--- config.mk ---
export PLATFORM = asap7
export DESIGN_NAME = pattern_scan_arbiter_flat
export DESIGN_NICKNAME = d
export VERILOG_FILES = /design/src/rtl/pattern_scan_pkg.sv /design/src/rtl/pattern_scan_arbiter_if.sv /design/src/rtl/pattern_scan_arbiter_matcher.sv /design/src/rtl/pattern_scan_arbiter.sv /design/src/flat_wrapper.sv
export SDC_FILE = /design/constraint.sdc
export NUM_CORES = 1
export LEC_CHECK = 0
export ABC_AREA = 1
export BUFFER_PORTS_ARGS = -buffer_cell BUFx2_ASAP7_75t_R
export CAP_MARGIN = 5
export CORE_ASPECT_RATIO = 1.2
export CORE_MARGIN = 2
export CORE_UTILIZATION = 55
export CORNER = TC
export DETAILED_ROUTE_END_ITERATION = 7
export GPL_ROUTABILITY_DRIVEN = 0
export PLACE_DENSITY = 0.78
export SYNTH_ARGS = -nofsm -noshare
export SYNTH_HDL_FRONTEND = slang
export SYNTH_SLANG_ARGS = --single-unit
export TNS_END_PERCENT = 5
--- constraint.sdc ---
# times in ps, capacitances in fF
create_clock -name clk -period 950 [get_ports clk]
set_clock_uncertainty 10 [all_clocks]
set_input_delay 237.5 -clock clk [delete_from_list [all_inputs] [get_ports clk]]
set_output_delay 237.5 -clock clk [all_outputs]
set_load 5 [all_outputs]
--- src/rtl/pattern_scan_pkg.sv ---
// Shared types, constants and helpers for the pattern scan arbiter slice.
package pattern_scan_pkg;

  typedef enum logic [1:0] {
    IDLE   = 2'd0,
    SCAN   = 2'd1,
    REPORT = 2'd2
  } state_e;

  localparam int IDX_W = 3;

  function automatic logic [15:0] sat_inc(input logic [15:0] v, input logic [15:0] max);
    return (v >= max) ? max : v + 16'd1;
  endfunction

endpackage

--- src/rtl/pattern_scan_arbiter_if.sv ---
// Requester-side bundle of the pattern scan arbiter: serial streams, config, result.
interface pattern_scan_arbiter_if
  import pattern_scan_pkg::*;
#(
  parameter int NREQ  = 4,
  parameter int PAT_W = 8,
  parameter int CNT_W = 8
);
  logic [NREQ-1:0]  req;
  logic [NREQ-1:0]  bit_in;
  logic [NREQ-1:0]  bit_vld;
  logic [NREQ-1:0]  last;
  logic [PAT_W-1:0] pattern;
  logic [3:0]       pat_len;
  logic             overlap_en;
  logic [NREQ-1:0]  grant;
  logic             busy;
  logic             done;
  logic [IDX_W-1:0] done_id;
  logic [CNT_W-1:0] match_cnt;
  logic             abort;

  modport master (
    output req, bit_in, bit_vld, last, pattern, pat_len, overlap_en,
    input  grant, busy, done, done_id, match_cnt, abort
  );

  modport slave (
    input  req, bit_in, bit_vld, last, pattern, pat_len, overlap_en,
    output grant, busy, done, done_id, match_cnt, abort
  );
endinterface

--- src/rtl/pattern_scan_arbiter_matcher.sv ---
// Serial matcher: shift history plus bits-seen count; match is a combinational
// pulse for the bit being shifted in on this edge.
module serial_pattern_matcher
  import pattern_scan_pkg::*;
#(
  parameter int PAT_W = 8
) (
  input  logic             clk,
  input  logic             rst,
  input  logic             clr,
  input  logic             shift_en,
  input  logic             bit_in,
  input  logic [PAT_W-1:0] pattern,
  input  logic [3:0]       len,
  input  logic             overlap_en,
  output logic             match
);
  logic [PAT_W-1:0] hist_q, hist_d;
  logic [3:0]       seen_q, seen_d;
  logic [PAT_W-1:0] len_mask;
  logic [PAT_W-1:0] hist_shift;
  logic [3:0]       seen_inc;

  genvar gi;
  generate
    for (gi = 0; gi < PAT_W; gi++) begin : g_mask
      assign len_mask[gi] = (4'(gi) < len);
    end
  endgenerate

  assign hist_shift = {hist_q[PAT_W-2:0], bit_in};
  assign seen_inc   = 4'(sat_inc(16'(seen_q), 16'(PAT_W)));
  // A zero length never matches, even though the empty mask would compare equal.
  assign match = shift_en && (len != 4'd0) && (seen_inc >= len) &&
                 (((hist_shift ^ pattern) & len_mask) == '0);

  always_comb begin
    hist_d = hist_q;
    seen_d = seen_q;
    if (clr) begin
      hist_d = '0;
      seen_d = '0;
    end else if (shift_en) begin
      hist_d = hist_shift;
      seen_d = (match && !overlap_en) ? 4'd0 : seen_inc;
    end
  end

  always_ff @(posedge clk or posedge rst) begin
    if (rst) begin
      hist_q <= '0;
      seen_q <= '0;
    end else begin
      hist_q <= hist_d;
      seen_q <= seen_d;
    end
  end
endmodule

--- src/rtl/pattern_scan_arbiter.sv ---
// Round-robin owner of one serial pattern matcher; reports one count per frame.
module pattern_scan_arbiter
  import pattern_scan_pkg::*;
#(
  parameter int NREQ  = 4,
  parameter int PAT_W = 8,
  parameter int CNT_W = 8
) (
  input  logic clk,
  input  logic rst,
  pattern_scan_arbiter_if.slave bus
);
  localparam logic [1:0]       S_IDLE   = IDLE;
  localparam logic [1:0]       S_SCAN   = SCAN;
  localparam logic [1:0]       S_REPORT = REPORT;
  localparam logic [3:0]       PAT_W4   = 4'(PAT_W);
  localparam logic [15:0]      CNT_MAX  = 16'((1 << CNT_W) - 1);
  localparam logic [IDX_W-1:0] LAST_IDX = IDX_W'(NREQ - 1);

  logic [1:0]       state_q, state_d;
  logic [NREQ-1:0]  grant_q, grant_d;
  logic [IDX_W-1:0] gidx_q, gidx_d;
  logic [IDX_W-1:0] ptr_q, ptr_d;
  logic             busy_q, busy_d;
  logic             done_q, done_d;
  logic [IDX_W-1:0] done_id_q, done_id_d;
  logic [CNT_W-1:0] match_cnt_q, match_cnt_d;
  logic             abort_q, abort_d;
  logic [CNT_W-1:0] cnt_q, cnt_d;
  logic [PAT_W-1:0] pat_q, pat_d;
  logic [3:0]       len_q, len_d;
  logic             ovl_q, ovl_d;

  logic [NREQ-1:0]  hi_mask, req_hi;
  logic             pick_vld;
  logic [IDX_W-1:0] pick_idx;
  logic             g_req, g_vld, g_last, g_bit;
  logic             shift_en, clr, match;

  genvar gi;
  generate
    for (gi = 0; gi < NREQ; gi++) begin : g_hi
      assign hi_mask[gi] = (IDX_W'(gi) >= ptr_q);
    end
  endgenerate

  // Requests at or above the pointer win; otherwise wrap to the lowest request.
  assign req_hi = bus.req & hi_mask;
  always_comb begin
    pick_vld = |bus.req;
    pick_idx = '0;
    for (int i = NREQ - 1; i >= 0; i--) begin
      if ((req_hi != '0) ? req_hi[i] : bus.req[i]) pick_idx = IDX_W'(i);
    end
  end

  assign g_req  = |(bus.req & grant_q);
  assign g_vld  = |(bus.bit_vld & grant_q);
  assign g_last = |(bus.last & grant_q);
  assign g_bit  = |(bus.bit_in & grant_q);

  serial_pattern_matcher #(.PAT_W(PAT_W)) u_matcher (
    .clk(clk), .rst(rst), .clr(clr), .shift_en(shift_en), .bit_in(g_bit),
    .pattern(pat_q), .len(len_q), .overlap_en(ovl_q), .match(match)
  );

  always_comb begin
    state_d     = state_q;
    grant_d     = grant_q;
    gidx_d      = gidx_q;
    ptr_d       = ptr_q;
    busy_d      = busy_q;
    done_d      = 1'b0;
    done_id_d   = done_id_q;
    match_cnt_d = match_cnt_q;
    abort_d     = abort_q;
    cnt_d       = cnt_q;
    pat_d       = pat_q;
    len_d       = len_q;
    ovl_d       = ovl_q;
    shift_en    = 1'b0;
    clr         = 1'b0;
    case (state_q)
      S_IDLE: begin
        if (pick_vld) begin
          grant_d = NREQ'(1) << pick_idx;
          gidx_d  = pick_idx;
          busy_d  = 1'b1;
          pat_d   = bus.pattern;
          len_d   = (bus.pat_len > PAT_W4) ? PAT_W4 : bus.pat_len;
          ovl_d   = bus.overlap_en;
          cnt_d   = '0;
          clr     = 1'b1;
          state_d = S_SCAN;
        end
      end
      S_SCAN: begin
        // A bit carrying last is still counted even if req fell on that edge.
        shift_en = g_vld && (g_req || g_last);
        if (match) cnt_d = CNT_W'(sat_inc(16'(cnt_q), CNT_MAX));
        if ((g_vld && g_last) || !g_req) begin
          state_d     = S_REPORT;
          grant_d     = '0;
          busy_d      = 1'b0;
          ptr_d       = (gidx_q == LAST_IDX) ? '0 : gidx_q + IDX_W'(1);
          done_d      = 1'b1;
          done_id_d   = gidx_q;
          match_cnt_d = cnt_d;
          abort_d     = !(g_vld && g_last);
        end
      end
      S_REPORT: state_d = S_IDLE;
      default:  state_d = S_IDLE;
    endcase
  end

  always_ff @(posedge clk or posedge rst) begin
    if (rst) begin
      state_q     <= S_IDLE;
      grant_q     <= '0;
      gidx_q      <= '0;
      ptr_q       <= '0;
      busy_q      <= 1'b0;
      done_q      <= 1'b0;
      done_id_q   <= '0;
      match_cnt_q <= '0;
      abort_q     <= 1'b0;
      cnt_q       <= '0;
      pat_q       <= '0;
      len_q       <= '0;
      ovl_q       <= 1'b0;
    end else begin
      state_q     <= state_d;
      grant_q     <= grant_d;
      gidx_q      <= gidx_d;
      ptr_q       <= ptr_d;
      busy_q      <= busy_d;
      done_q      <= done_d;
      done_id_q   <= done_id_d;
      match_cnt_q <= match_cnt_d;
      abort_q     <= abort_d;
      cnt_q       <= cnt_d;
      pat_q       <= pat_d;
      len_q       <= len_d;
      ovl_q       <= ovl_d;
    end
  end

  assign bus.grant     = grant_q;
  assign bus.busy      = busy_q;
  assign bus.done      = done_q;
  assign bus.done_id   = done_id_q;
  assign bus.match_cnt = match_cnt_q;
  assign bus.abort     = abort_q;
endmodule

--- src/flat_wrapper.sv ---
// flat-port wrapper written by rule: the top's interface ports become plain ports
module pattern_scan_arbiter_flat import pattern_scan_pkg::*;
#(
  parameter int NREQ  = 4,
  parameter int PAT_W = 8,
  parameter int CNT_W = 8
)
  (clk, rst, bus_req, bus_bit_in, bus_bit_vld, bus_last, bus_pattern, bus_pat_len, bus_overlap_en, bus_grant, bus_busy, bus_done, bus_done_id, bus_match_cnt, bus_abort);
  pattern_scan_arbiter_if #(.NREQ(NREQ), .PAT_W(PAT_W), .CNT_W(CNT_W)) bus_i ();
  input  logic clk;
  input  logic rst;
  input wire logic [$bits(bus_i.req)-1:0] bus_req;
  input wire logic [$bits(bus_i.bit_in)-1:0] bus_bit_in;
  input wire logic [$bits(bus_i.bit_vld)-1:0] bus_bit_vld;
  input wire logic [$bits(bus_i.last)-1:0] bus_last;
  input wire logic [$bits(bus_i.pattern)-1:0] bus_pattern;
  input wire logic [$bits(bus_i.pat_len)-1:0] bus_pat_len;
  input wire logic [$bits(bus_i.overlap_en)-1:0] bus_overlap_en;
  output wire logic [$bits(bus_i.grant)-1:0] bus_grant;
  output wire logic [$bits(bus_i.busy)-1:0] bus_busy;
  output wire logic [$bits(bus_i.done)-1:0] bus_done;
  output wire logic [$bits(bus_i.done_id)-1:0] bus_done_id;
  output wire logic [$bits(bus_i.match_cnt)-1:0] bus_match_cnt;
  output wire logic [$bits(bus_i.abort)-1:0] bus_abort;
  assign bus_i.req = bus_req;
  assign bus_i.bit_in = bus_bit_in;
  assign bus_i.bit_vld = bus_bit_vld;
  assign bus_i.last = bus_last;
  assign bus_i.pattern = bus_pattern;
  assign bus_i.pat_len = bus_pat_len;
  assign bus_i.overlap_en = bus_overlap_en;
  assign bus_grant = bus_i.grant;
  assign bus_busy = bus_i.busy;
  assign bus_done = bus_i.done;
  assign bus_done_id = bus_i.done_id;
  assign bus_match_cnt = bus_i.match_cnt;
  assign bus_abort = bus_i.abort;
  pattern_scan_arbiter #(.NREQ(NREQ), .PAT_W(PAT_W), .CNT_W(CNT_W)) u_core (.clk(clk), .rst(rst), .bus(bus_i));
endmodule
==> summary.md, run 1 <==
| Metric | Value |
|---|---|
| Post-CTS Setup Bufs | 0 |
| Post-Syn Instances | 377 |
| Count of different cell masters after synthesis | 34 |
| Worst EP arrival | 576 ps |
| Post-route clock period utilization | 57.6% |
| CTS sink count | 55 |
| Gr usage total | 6.20% |
| Hold depth | 1 |
| Hold_buf cts | 0 |
| RSZ-0062 raised after global routing | no |
| Post-DP HPWL | 720 microns |
| Worst R2R End | u_core.bus.grant[0] |
| Reg2reg start | u_core.bus.grant[0] |
| Fraction of layout cells with a size suffix above 1 | 21.7% |
| # port buffers | 47 |
| Commonest cells after routing, fill and taps aside | INVx1, DFFASRHQNx1, TIEHIx1 |
| # resized after CTS | 0 |
| Setup Total Neg Slack | 0 ps |
| Highest clock rate | 1.83 GHz |
| Clock buffer depth | 2 |
| Inserted Clock Buffers | 5 |
| Syn Area/Cell | 0.136 sq um |
| FF+latch count, synth | 55 |
| Final Max Tran Viols | 0 |
| ANT cells | 0 |
| Critical path startpoint category | input port |
| Horiz. Die Dim | 12.8 microns |
| Largest family of logic cells by synthesized area | compound AO/OA/AOI/OAI gates |
| Vias | 3359 |
| Commonest non-fill, non-tap cell in the layout | INVx1 |
| Simple-gate share of the synthesized area | 23.4% |
| Worst-path clk slew | 45 ps |
| H-tree depth | 2 |
| Cell area after synthesis | 51.4 sq um |
| Pin count of the biggest net entering global routing | 56 |
| Max-slew headroom | 21.7% |
| Top Ports | 49 |
| Hold crit path type | reg -> reg |
| Drt initial violations | 86 |
| Vias in the first global route | 3257 |
| Vias per inst | 6.11 |
| Power per cell area | 5770 nW/um^2 |
| Maximum vdd drop | 2.04 mV |
| Worst Path Required | 979 ps |
| Leakage | 37.5 nW |
| Min Tclk post-route | 547 ps |
| Endpoint, Worst Hold | u_core.ptr_q[0] |
| CTS Root Cell | BUFx2 |
| CP Class | in -> reg |
| Register-to-register setup slack | 515 ps |
| Compound-Gate Fraction of Synth Area | 24.8% |
| Core area | 89.8 sq um |
| Final hold viol count | 0 |
| Avg WL per Cell | 1.64 microns |
| Number of synthesis warnings | 1 |
| Post-layout nets | 504 |
| Final Util | 65.6% |
| DR pass1 iterations | 2 |
| Drt total wl | 901 microns |
| Design Power | 0.000340 W |
| Register area share after synthesis | 40.6% |
| Status | completed |
| Worst-Margin Slew | 251 ps |
| Post-DRT Antenna Nets | 0 |
| Ys flop type | DFFASRHQNx1 |
| Final setup violating endpoints | 0 |
| Critical Path End Type | flip-flop |
| Worst-Skew Late Latency | 59 ps |
| Global-route wire length before repair | 1.54 mm |
| Die Height | 14.6 microns |
| Area of the die | 187 sq um |
| Ys async rst share | 100% |
| CTS tree | built |
| Number of core rows | 38 |
| Area delta synth->final | 14.7% |
| DRC viols | 0 |
| Initial Util | 57.2% |
| Adder-Cell Fraction of Synth Area | 0% |
| Overflow after GRT | 0 |
| Reg2Reg Depth | 7 |
| Launch point of the worst hold path | u_core.ptr_q[0] |
| Crit-path max FO | 21 |
| MaxCap Viol Count | 0 |
| Area share of xor/xnor cells in the synthesized design | 2.19% |
power breakdown:
group / leakage [nW] / switching, W / internal, W / total, W
combinational: 27.9 / 0.000130 / 0.0000692 / 0.000199
clock: 0.784 / 0.0000200 / 0.0000118 / 0.0000318
sequential: 8.77 / 0.0000217 / 0.0000876 / 0.000109
total: 37.5 / 0.000171 / 0.000169 / 0.000340
metrics by stage:
step	instances	setup slack (ps)	instance area (sq um)	hold slack [ps]
5_1_grt	550	395	58.9	59.0
2_1_floorplan	431	491	53.7	52.4
3_3_place_gp	542	347	58.2	56.3
6_report	550	403	58.9	54.2
4_1_cts	550	403	58.9	54.6
3_5_place_dp	542	335	58.2	56.7
worst max path at each step:
stage | slack (ps) | cells after the start | to | startpoint
2_1_floorplan | 491 | 9 | u_core.u_matcher.seen_q[0] | bus_bit_vld[1]
3_3_place_gp | 347 | 9 | u_core.bus.grant[1] | bus_req[1]
3_5_place_dp | 335 | 9 | u_core.bus.grant[0] | bus_req[1]
4_1_cts | 403 | 9 | u_core.bus.grant[0] | bus_req[1]
5_1_grt | 395 | 9 | u_core.bus.grant[0] | bus_req[1]
6_report | 403 | 9 | u_core.bus.grant[0] | bus_req[1]
synthesized netlist by cell type, types with 2 or more instances:
cell         instances  share of area (%)
DFFASRHQNx1         55                 41
OAI22x1             11                3.1
AOI22x1              2               0.57
AND2x2              12                2.0
XNOR2x2              4                1.2
BUFx3                3               0.51
XOR2x2               3               0.94
INVx2               10                1.1
AOI21x1             20                4.5
BUFx2                5               0.71
AO21x1              22                3.7
OAI21x1             42                9.5
BUFx6f               4                1.1
AO22x1               3               0.77
INVx3                2               0.28
NOR3x1               4                1.2
OR2x2                2               0.34
NAND3x1              3               0.94
NAND3x2              3                1.7
NOR2x2               2               0.57
AO32x1               7                1.6
NAND2x1             39                6.6
NOR2x1              45                7.7
NAND2x2              4                1.1
INVx1               60                5.1
OA21x2               2               0.40
kinds of logic (layout without fill, tap and decap cells):
kind of cell           Yosys count  in the layout
AO/OA/AOI/OAI                  111            111
buffers and inverters           84            127
XOR/XNOR                         7              7
other                            2             56
AND/OR/NAND/NOR                118            118
flip-flops                      55             55
metal layers:
layer | global-route usage (%) | wire, microns
M6 | 0 | 0
M7 | 0 | 0
M2 | 12.2 | 307
M4 | 2.03 | 60
M3 | 13.1 | 466
M5 | 2.89 | 66
final cells by class:
class | instances | area (sq um)
clock buffers | 8 | 0.714
fillers | 507 | 30.9
tie cells | 56 | 2.45
multi-input cells | 236 | 25.9
inverters | 72 | 3.37
flip-flops and latches | 55 | 20.8
well taps | 76 | 2.22
repair buffers | 47 | 3.43
registers in the layout, indices dropped and copies added (netlist names), 4 cells and up:
name and cells:
u_core.pat_q 8, u_core.cnt_q 8, u_core.bus.match_cnt 8, u_core.len_q 4, u_core.bus.grant 4, u_core.u_matcher.seen_q 4, u_core.u_matcher.hist_q 7
critical path, stage by stage:
cell and delay (ps):
BUFx2 20, INVx1 15, OAI22x1 15, NOR2x1 29, NOR2x1 29, NOR2x1 102, NOR2x1 69, AO21x1 42
OAI21x1 15
Power figures use the tool's default switching activity.
==> inputs of run 2 (changes only) <==
- ABC_AREA: 1 -> 0
- CORE_UTILIZATION: 55 -> 52
- clock period: 950 -> 450 ps (I/O delays scaled with it)
==> run 2 against run 1 <==
  * Via count down 4.0%
  * Worst hold slack worse by 7.9 ps
  * Utilization down 2.4 points
  * Non-clock buffer count up 3
  * Critical path depth down 2
  * Die area down 3.8%
  * Final area down 9.1%
  * Cell count down 13%
  * Sequential power up 97%
==> summary.md, run 2 <==
| Metric | Value |
|---|---|
| Post-route clock period utilization | 89.8% |
| Worst EP arrival | 435 ps (-142 ps) |
| Initial Util | 54.2% (-3.0 points) |
| Power per cell area | 12000 nW/um^2 (+110%) |
| M3 Use GR | 12.8% (-0.32 points) |
| Maximum vdd drop | 3.71 mV (+82%) |
| Filler instances | 475 (-6.3%) |
| Core area | 84.7 sq um (-5.6%) |
| Vias | 3224 (-4.0%) |
| Ys async rst share | 100% (unchanged) |
| Register-to-register setup slack | 46 ps (-469 ps) |
| Post-CTS Setup Bufs | 0 (unchanged) |
| Gr usage total | 6.01% (-0.19 points) |
| Worst Setup SP | u_core.len_q[2] |
| CTS tree | built |
| Status | completed |
| RSZ-0062 raised after global routing | no |
| Worst-Margin Slew | 267 ps (+16.1 ps) |
| Syn Area/Cell | 0.147 sq um (+8.1%) |
| DRC viols | 0 (unchanged) |
| Post-Syn Instances | 312 (-17%) |
| CP Class | reg -> reg |
| Number of synthesis warnings | 1 (unchanged) |
| Drt total wl | 912 microns (+1.2%) |
| Global-route wire length before repair | 1.45 mm (-5.7%) |
| M4 GRT Util | 2.90% (+0.87 points) |
| Hold_buf cts | 0 (unchanged) |
| Area of the die | 180 sq um (-3.8%) |
| Critical path startpoint category | flip-flop |
| Pin count of the biggest net entering global routing | 56 (unchanged) |
| Fin area | 53.5 sq um (-9.1%) |
| Final cell count without fillers | 481 (-13%) |
| Reg area | 20.8 sq um (unchanged) |
| # resized after CTS | 0 (unchanged) |
| Reg2Reg Depth | 7 (unchanged) |
| Top Ports | 49 (unchanged) |
| Worst Path Required | 480 ps (-499 ps) |
| Horiz. Die Dim | 12.6 microns (-1.9%) |
| Area share of the largest cell type after synthesis | 45.4% (+4.8 points) |
| Final setup violating endpoints | 0 (unchanged) |
| Cell with the most instances after synthesis | DFFASRHQNx1 |
| DR pass1 iterations | 4 (+2) |
| Setup Total Neg Slack | 0 ps (unchanged) |
| Final Max Tran Viols | 0 (unchanged) |
| Cell area after synthesis | 45.9 sq um (-11%) |
| Avg WL per Cell | 1.90 microns (+16%) |
| Synth top area cells | DFFASRHQNx1, OA21x2, OAI21x1 |
| DP Worst Slack | 42.4 ps (-293 ps) |
| Post-DP HPWL | 686 microns (-4.7%) |
| Vias per inst | 6.70 (+9.7%) |
| Post-DP Area | 52.8 sq um (-9.3%) |
| Register area share after synthesis | 45.4% (+4.8 points) |
| Overflow after GRT | 0 (unchanged) |
| Worst R2R End | u_core.bus.match_cnt[7] |
| MaxCap Viol Count | 0 (unchanged) |
| Vias in the first global route | 2914 (-11%) |
| Die Height | 14.3 microns (-2.0%) |
| Hold crit path type | reg -> reg |
| Crit-path max FO | 23 (+9.5%) |
| Worst-path clk slew | 47 ps (+2 ps) |
| Critical Path End | u_core.bus.match_cnt[7] |
| Commonest cells after routing, fill and taps aside | DFFASRHQNx1, TIEHIx1, BUFx2 |
| CTS Root Cell | BUFx2 |
| Number of core rows | 37 (-2.6%) |
| Setup slack after layout | 45.7 ps (-357 ps) |
| Fraction of layout cells with a size suffix above 1 | 33.7% (+12 points) |
| Reg2reg start | u_core.len_q[2] |
| Drt initial violations | 107 (+24%) |
| Post-DRT Antenna Nets | 0 (unchanged) |
| Count of different cell masters after synthesis | 37 (+8.8%) |
| Worst-Skew Late Latency | 60 ps (about the same) |
| Critical Path End Type | flip-flop |
| Clock buffer depth | 2 (unchanged) |
| Synth top cells by count | DFFASRHQNx1, INVx1, OA21x2, OAI21x1, NAND2x1 |
| Min Tclk post-route | 404 ps |
| Max-slew headroom | 16.7% (-5.0 points) |
| Placed insts | 474 (-13%) |
| # port buffers | 47 (unchanged) |
| ANT cells | 0 (unchanged) |
| Highest clock rate | 2.47 GHz |
| Multi-input gate area | 21.9 sq um (-15%) |
| Synth area leader | DFFASRHQNx1 |
| FF+latch count, synth | 55 (unchanged) |
| GRT Max-Usage Layer | M3 |
| Inserted Clock Buffers | 5 (unchanged) |
| M2 GRT Util | 11.7% (-0.43 points) |
| Area delta synth->final | 16.5% |
| H-tree depth | 2 (unchanged) |
| CTS sink count | 55 (unchanged) |
| Leakage | 35.3 nW (-6.0%) |
| Post-layout nets | 438 (-13%) |
| Ys flop type | DFFASRHQNx1 |
| Final hold viol count | 0 (unchanged) |
==> run 2: power by group <==
part | switching (W) | internal, W | total, W
combinational | 0.000192 | 0.000161 | 0.000353
sequential | 0.0000412 | 0.000174 | 0.000215
clock | 0.0000437 | 0.0000281 | 0.0000718
==> run 2: critical path: stages (launching register included) <==
cell and delay (ps):
DFFASRHQNx1 102, NAND2x2 26, OA21x2 30, OR4x1 37
OR4x1 38, OR3x2 67, OR2x4 51, AOI22x1 16
==> run 2: worst min-delay path by stage <==
stage | startpoint | depth (start not counted) | slack, ps | end
floorplan | u_core.bus.match_cnt[7] | 1 | 45 | u_core.bus.match_cnt[7]
global placement | u_core.bus.match_cnt[7] | 1 | 49 | u_core.bus.match_cnt[7]
detailed placement | u_core.bus.grant[0] | 1 | 50 | u_core.bus.grant[0]
CTS | u_core.bus.grant[0] | 1 | 47 | u_core.bus.grant[0]
global route | u_core.u_matcher.hist_q[4] | 1 | 48 | u_core.u_matcher.hist_q[5]
finish | u_core.bus.grant[0] | 1 | 46 | u_core.bus.grant[0]
==> run 2: layout make-up <==
class / instances / area share (%)
Tie cell: 56 / 4.58
Timing Repair Buffer: 50 / 6.90
Tap cell: 74 / 4.03
Sequential cell: 55 / 39.0
Multi-Input combinational cell: 202 / 41.0
Inverter: 37 / 3.16
Clock buffer: 7 / 1.39
==> run 2: cells by family (layout without fill, tap and decap cells) <==
kind of cell	count (synthesis)	count (layout)	synth area share [%]
AO/OA/AOI/OAI	101	101	26.2
AND/OR/NAND/NOR	92	92	18.3
XOR/XNOR	9	9	3.14
other	2	56	0.190
buffers and inverters	53	94	6.70
flip-flops	55	55	45.4
==> run 2: through the flow <==
stage	hold slack [ps]	power, W	util, %
2_1_floorplan	45.2	0.000526	-
3_3_place_gp	48.9	0.000570	62.3
3_5_place_dp	49.7	0.000573	62.3
4_1_cts	47.1	0.000642	63.2
5_1_grt	48.4	0.000665	63.2
6_report	46.3	0.000640	63.2
==> run 2: layer usage <==
metal	vias to the layer above	routed length (microns)
M4	36	105
M7	-	0
M1	1208	-
M5	0	27
M3	208	470
M6	0	0
M2	1772	308
==> inputs of run 3 (changes only) <==
- CORE_UTILIZATION: 52 -> 54
- CTS_BUF_LIST: default -> BUFx4_ASAP7_75t_R BUFx8_ASAP7_75t_R
- PLACE_DENSITY: 0.78 -> 0.8
==> run 3 against run 2 <==
  * Sequential power about the same
  * Non-clock buffer count up 1
  * Final area grew 0.46%
  * Power is 2.3% higher
  * Worst hold slack better by 1.2 ps
  * Critical path type unchanged
  * Combinational power hardly changed
  * Flip-flop and latch count stayed put
  * First-iteration DRC count unchanged
  * Critical endpoint unchanged
==> summary.md, run 3 (same netlist as run 2, synthesis figures left out) <==
| Metric | Value |
|---|---|
| M2 wire length | 303 microns (-1.6%) |
| Critical path startpoint category | flip-flop |
| Post-route clock period utilization | 87.7% (-2.1 points) |
| Area delta synth->final | 17.0% |
| Hold_buf cts | 0 (unchanged) |
| Pin count of the biggest net entering global routing | 56 (unchanged) |
| Horiz. Die Dim | 12.4 microns (-1.3%) |
| Final setup violating endpoints | 0 (unchanged) |
| Critical Path End Type | flip-flop |
| Seq pwr share | 33.0% (-0.6 points) |
| DR pass1 iterations | 4 (unchanged) |
| ANT cells | 0 (unchanged) |
| Filler instances | 436 (-8.2%) |
| Vias | 3215 (-0.28%) |
| Power per cell area | 12200 nW/um^2 (+1.8%) |
| H-tree depth | 2 (unchanged) |
| Drt initial violations | 107 (unchanged) |
| Setup Total Neg Slack | 0 ps (unchanged) |
| Core area | 80.8 sq um (-4.6%) |
| Maximum vdd drop | 4.27 mV (+15%) |
| Final Util | 66.5% (+3.3 points) |
| Area of the die | 175 sq um (-2.6%) |
| Avg WL per Cell | 1.88 microns (-1.1%) |
| Gr usage total | 6.45% (+0.44 points) |
| Multi-input gate area | 21.9 sq um (unchanged) |
| Fin area | 53.7 sq um (+0.46%) |
| Hold crit path type | reg -> reg |
| Min Tclk post-route | 395 ps (-9.58 ps) |
| Worst-Margin Slew | 246 ps (-20.2 ps) |
| # resized after CTS | 0 (unchanged) |
| Max-slew headroom | 23.0% (+6.3 points) |
| Fraction of layout cells with a size suffix above 1 | 34.0% (+0.32 points) |
| Worst EP arrival | 427 ps (-8 ps) |
| Commonest cells after routing, fill and taps aside | DFFASRHQNx1, TIEHIx1, BUFx2 |
| M4 wire len | 100 microns (-4.8%) |
| Global-route wire length before repair | 1.48 mm (+2.3%) |
| CP Class | reg -> reg |
| Worst-Skew Late Latency | 59 ps (about the same) |
| Post-DP Area | 52.8 sq um (about the same) |
| Post-CTS Setup Bufs | 0 (unchanged) |
| CTS sink count | 55 (unchanged) |
| Reg area | 20.8 sq um (unchanged) |
| Post-DRT Antenna Nets | 0 (unchanged) |
| Highest clock rate | 2.53 GHz (+2.4%) |
| Initial Util | 56.8% (+2.6 points) |
| Crit-path max FO | 23 (unchanged) |
| Post-layout nets | 439 (+0.23%) |
| Clock power frac | 12.6% (+1.4 points) |
| Worst Path Required | 482 ps (+2 ps) |
| Final hold viol count | 0 (unchanged) |
| Final Max Tran Viols | 0 (unchanged) |
| Vias per inst | 6.68 (-0.28%) |
| Drt total wl | 902 microns (-1.1%) |
| CTS tree | built |
| Pint | 0.000375 W (+3.2%) |
| Post-DP HPWL | 683 microns (-0.50%) |
| Clock buffer depth | 2 (unchanged) |
| Die Height | 14.1 microns (-1.4%) |
| Inserted Clock Buffers | 5 (unchanged) |
| MaxCap Viol Count | 0 (unchanged) |
| Leakage | 35.8 nW (+1.5%) |
| M3 wire length | 463 microns (-1.5%) |
| Comb pwr share | 54.4% (-0.8 points) |
| Worst-path clk slew | 28 ps (-18 ps) |
| Vias in the first global route | 2999 (+2.9%) |
| # port buffers | 47 (unchanged) |
| DRC viols | 0 (unchanged) |
| RSZ-0062 raised after global routing | no |
| CTS Root Cell | BUFx4 |
| Overflow after GRT | 0 (unchanged) |
| Status | completed |
| Sw frac | 42.8% (-0.50 points) |
| Switching Power | 0.000280 W (+1.1%) |
| Top Ports | 49 (unchanged) |
| Number of core rows | 36 (-2.7%) |
-- run 3: cell count changes in the layout (fill, tap and decap cells not counted), sizes merged --
| cell | change |
|---|---|
| BUF | +2 |
-- run 3: path summary, 6_finish.rpt --
check / from / cells after the start / endpoint / slack, ps
worst min-delay path: u_core.u_matcher.hist_q[5] / 1 / u_core.u_matcher.hist_q[6] / 47
worst max-delay path: u_core.len_q[2] / 7 / u_core.bus.match_cnt[7] / 55
worst max register to register: u_core.len_q[2] / 7 / u_core.bus.match_cnt[7] / 55
worst min register to register: u_core.u_matcher.hist_q[5] / 1 / u_core.u_matcher.hist_q[6] / 47
max in group asynchronous: rst / 2 / u_core.bus.done_id[1] / 286
min in group asynchronous: rst / 2 / u_core.cnt_q[2] / 92
-- run 3: cell type report --
type | count | area share (%)
Tap cell | 72 | 3.91
Sequential cell | 55 | 38.8
Clock buffer | 8 | 1.79
Tie cell | 56 | 4.56
Multi-Input combinational cell | 202 | 40.8
Timing Repair Buffer | 51 | 7.03
Inverter | 37 | 3.15
-- run 3: per-stage QoR --
step           hold slack, ps  setup slack (ps)  instances  power [W]
6_report                 47.5              55.3        481   0.000655
5_1_grt                  48.3              46.5        481   0.000681
3_3_place_gp             49.5              45.2        473   0.000570
2_1_floorplan            45.2              87.7        366   0.000526
4_1_cts                  47.6              57.0        481   0.000656
3_5_place_dp             49.5              42.1        473   0.000575
-- run 3: worst max-delay path: stages (launching register included) --
cell         delay (ps)
DFFASRHQNx1          96
NAND2x2              25
OA21x2               30
OR4x1                37
OR4x1                38
OR3x2                67
OR2x4                51
AOI22x1              16
-- run 3: metal layers --
layer	track usage [%]	vias up	part of all wire, %
M1	-	1211	-
M2	13.4	1764	34
M3	13.4	210	51
M4	2.65	30	11
M5	1.96	0	3.8
M6	0	0	0
M7	0	-	0
-- run 3: power groups by stage --
stage	registers, W	logic, W	clock network [W]
floorplan	0.000211	0.000315	0
global placement	0.000219	0.000351	0
detailed placement	0.000220	0.000355	0
CTS	0.000216	0.000357	0.0000836
global route	0.000220	0.000373	0.0000878
finish	0.000216	0.000356	0.0000825
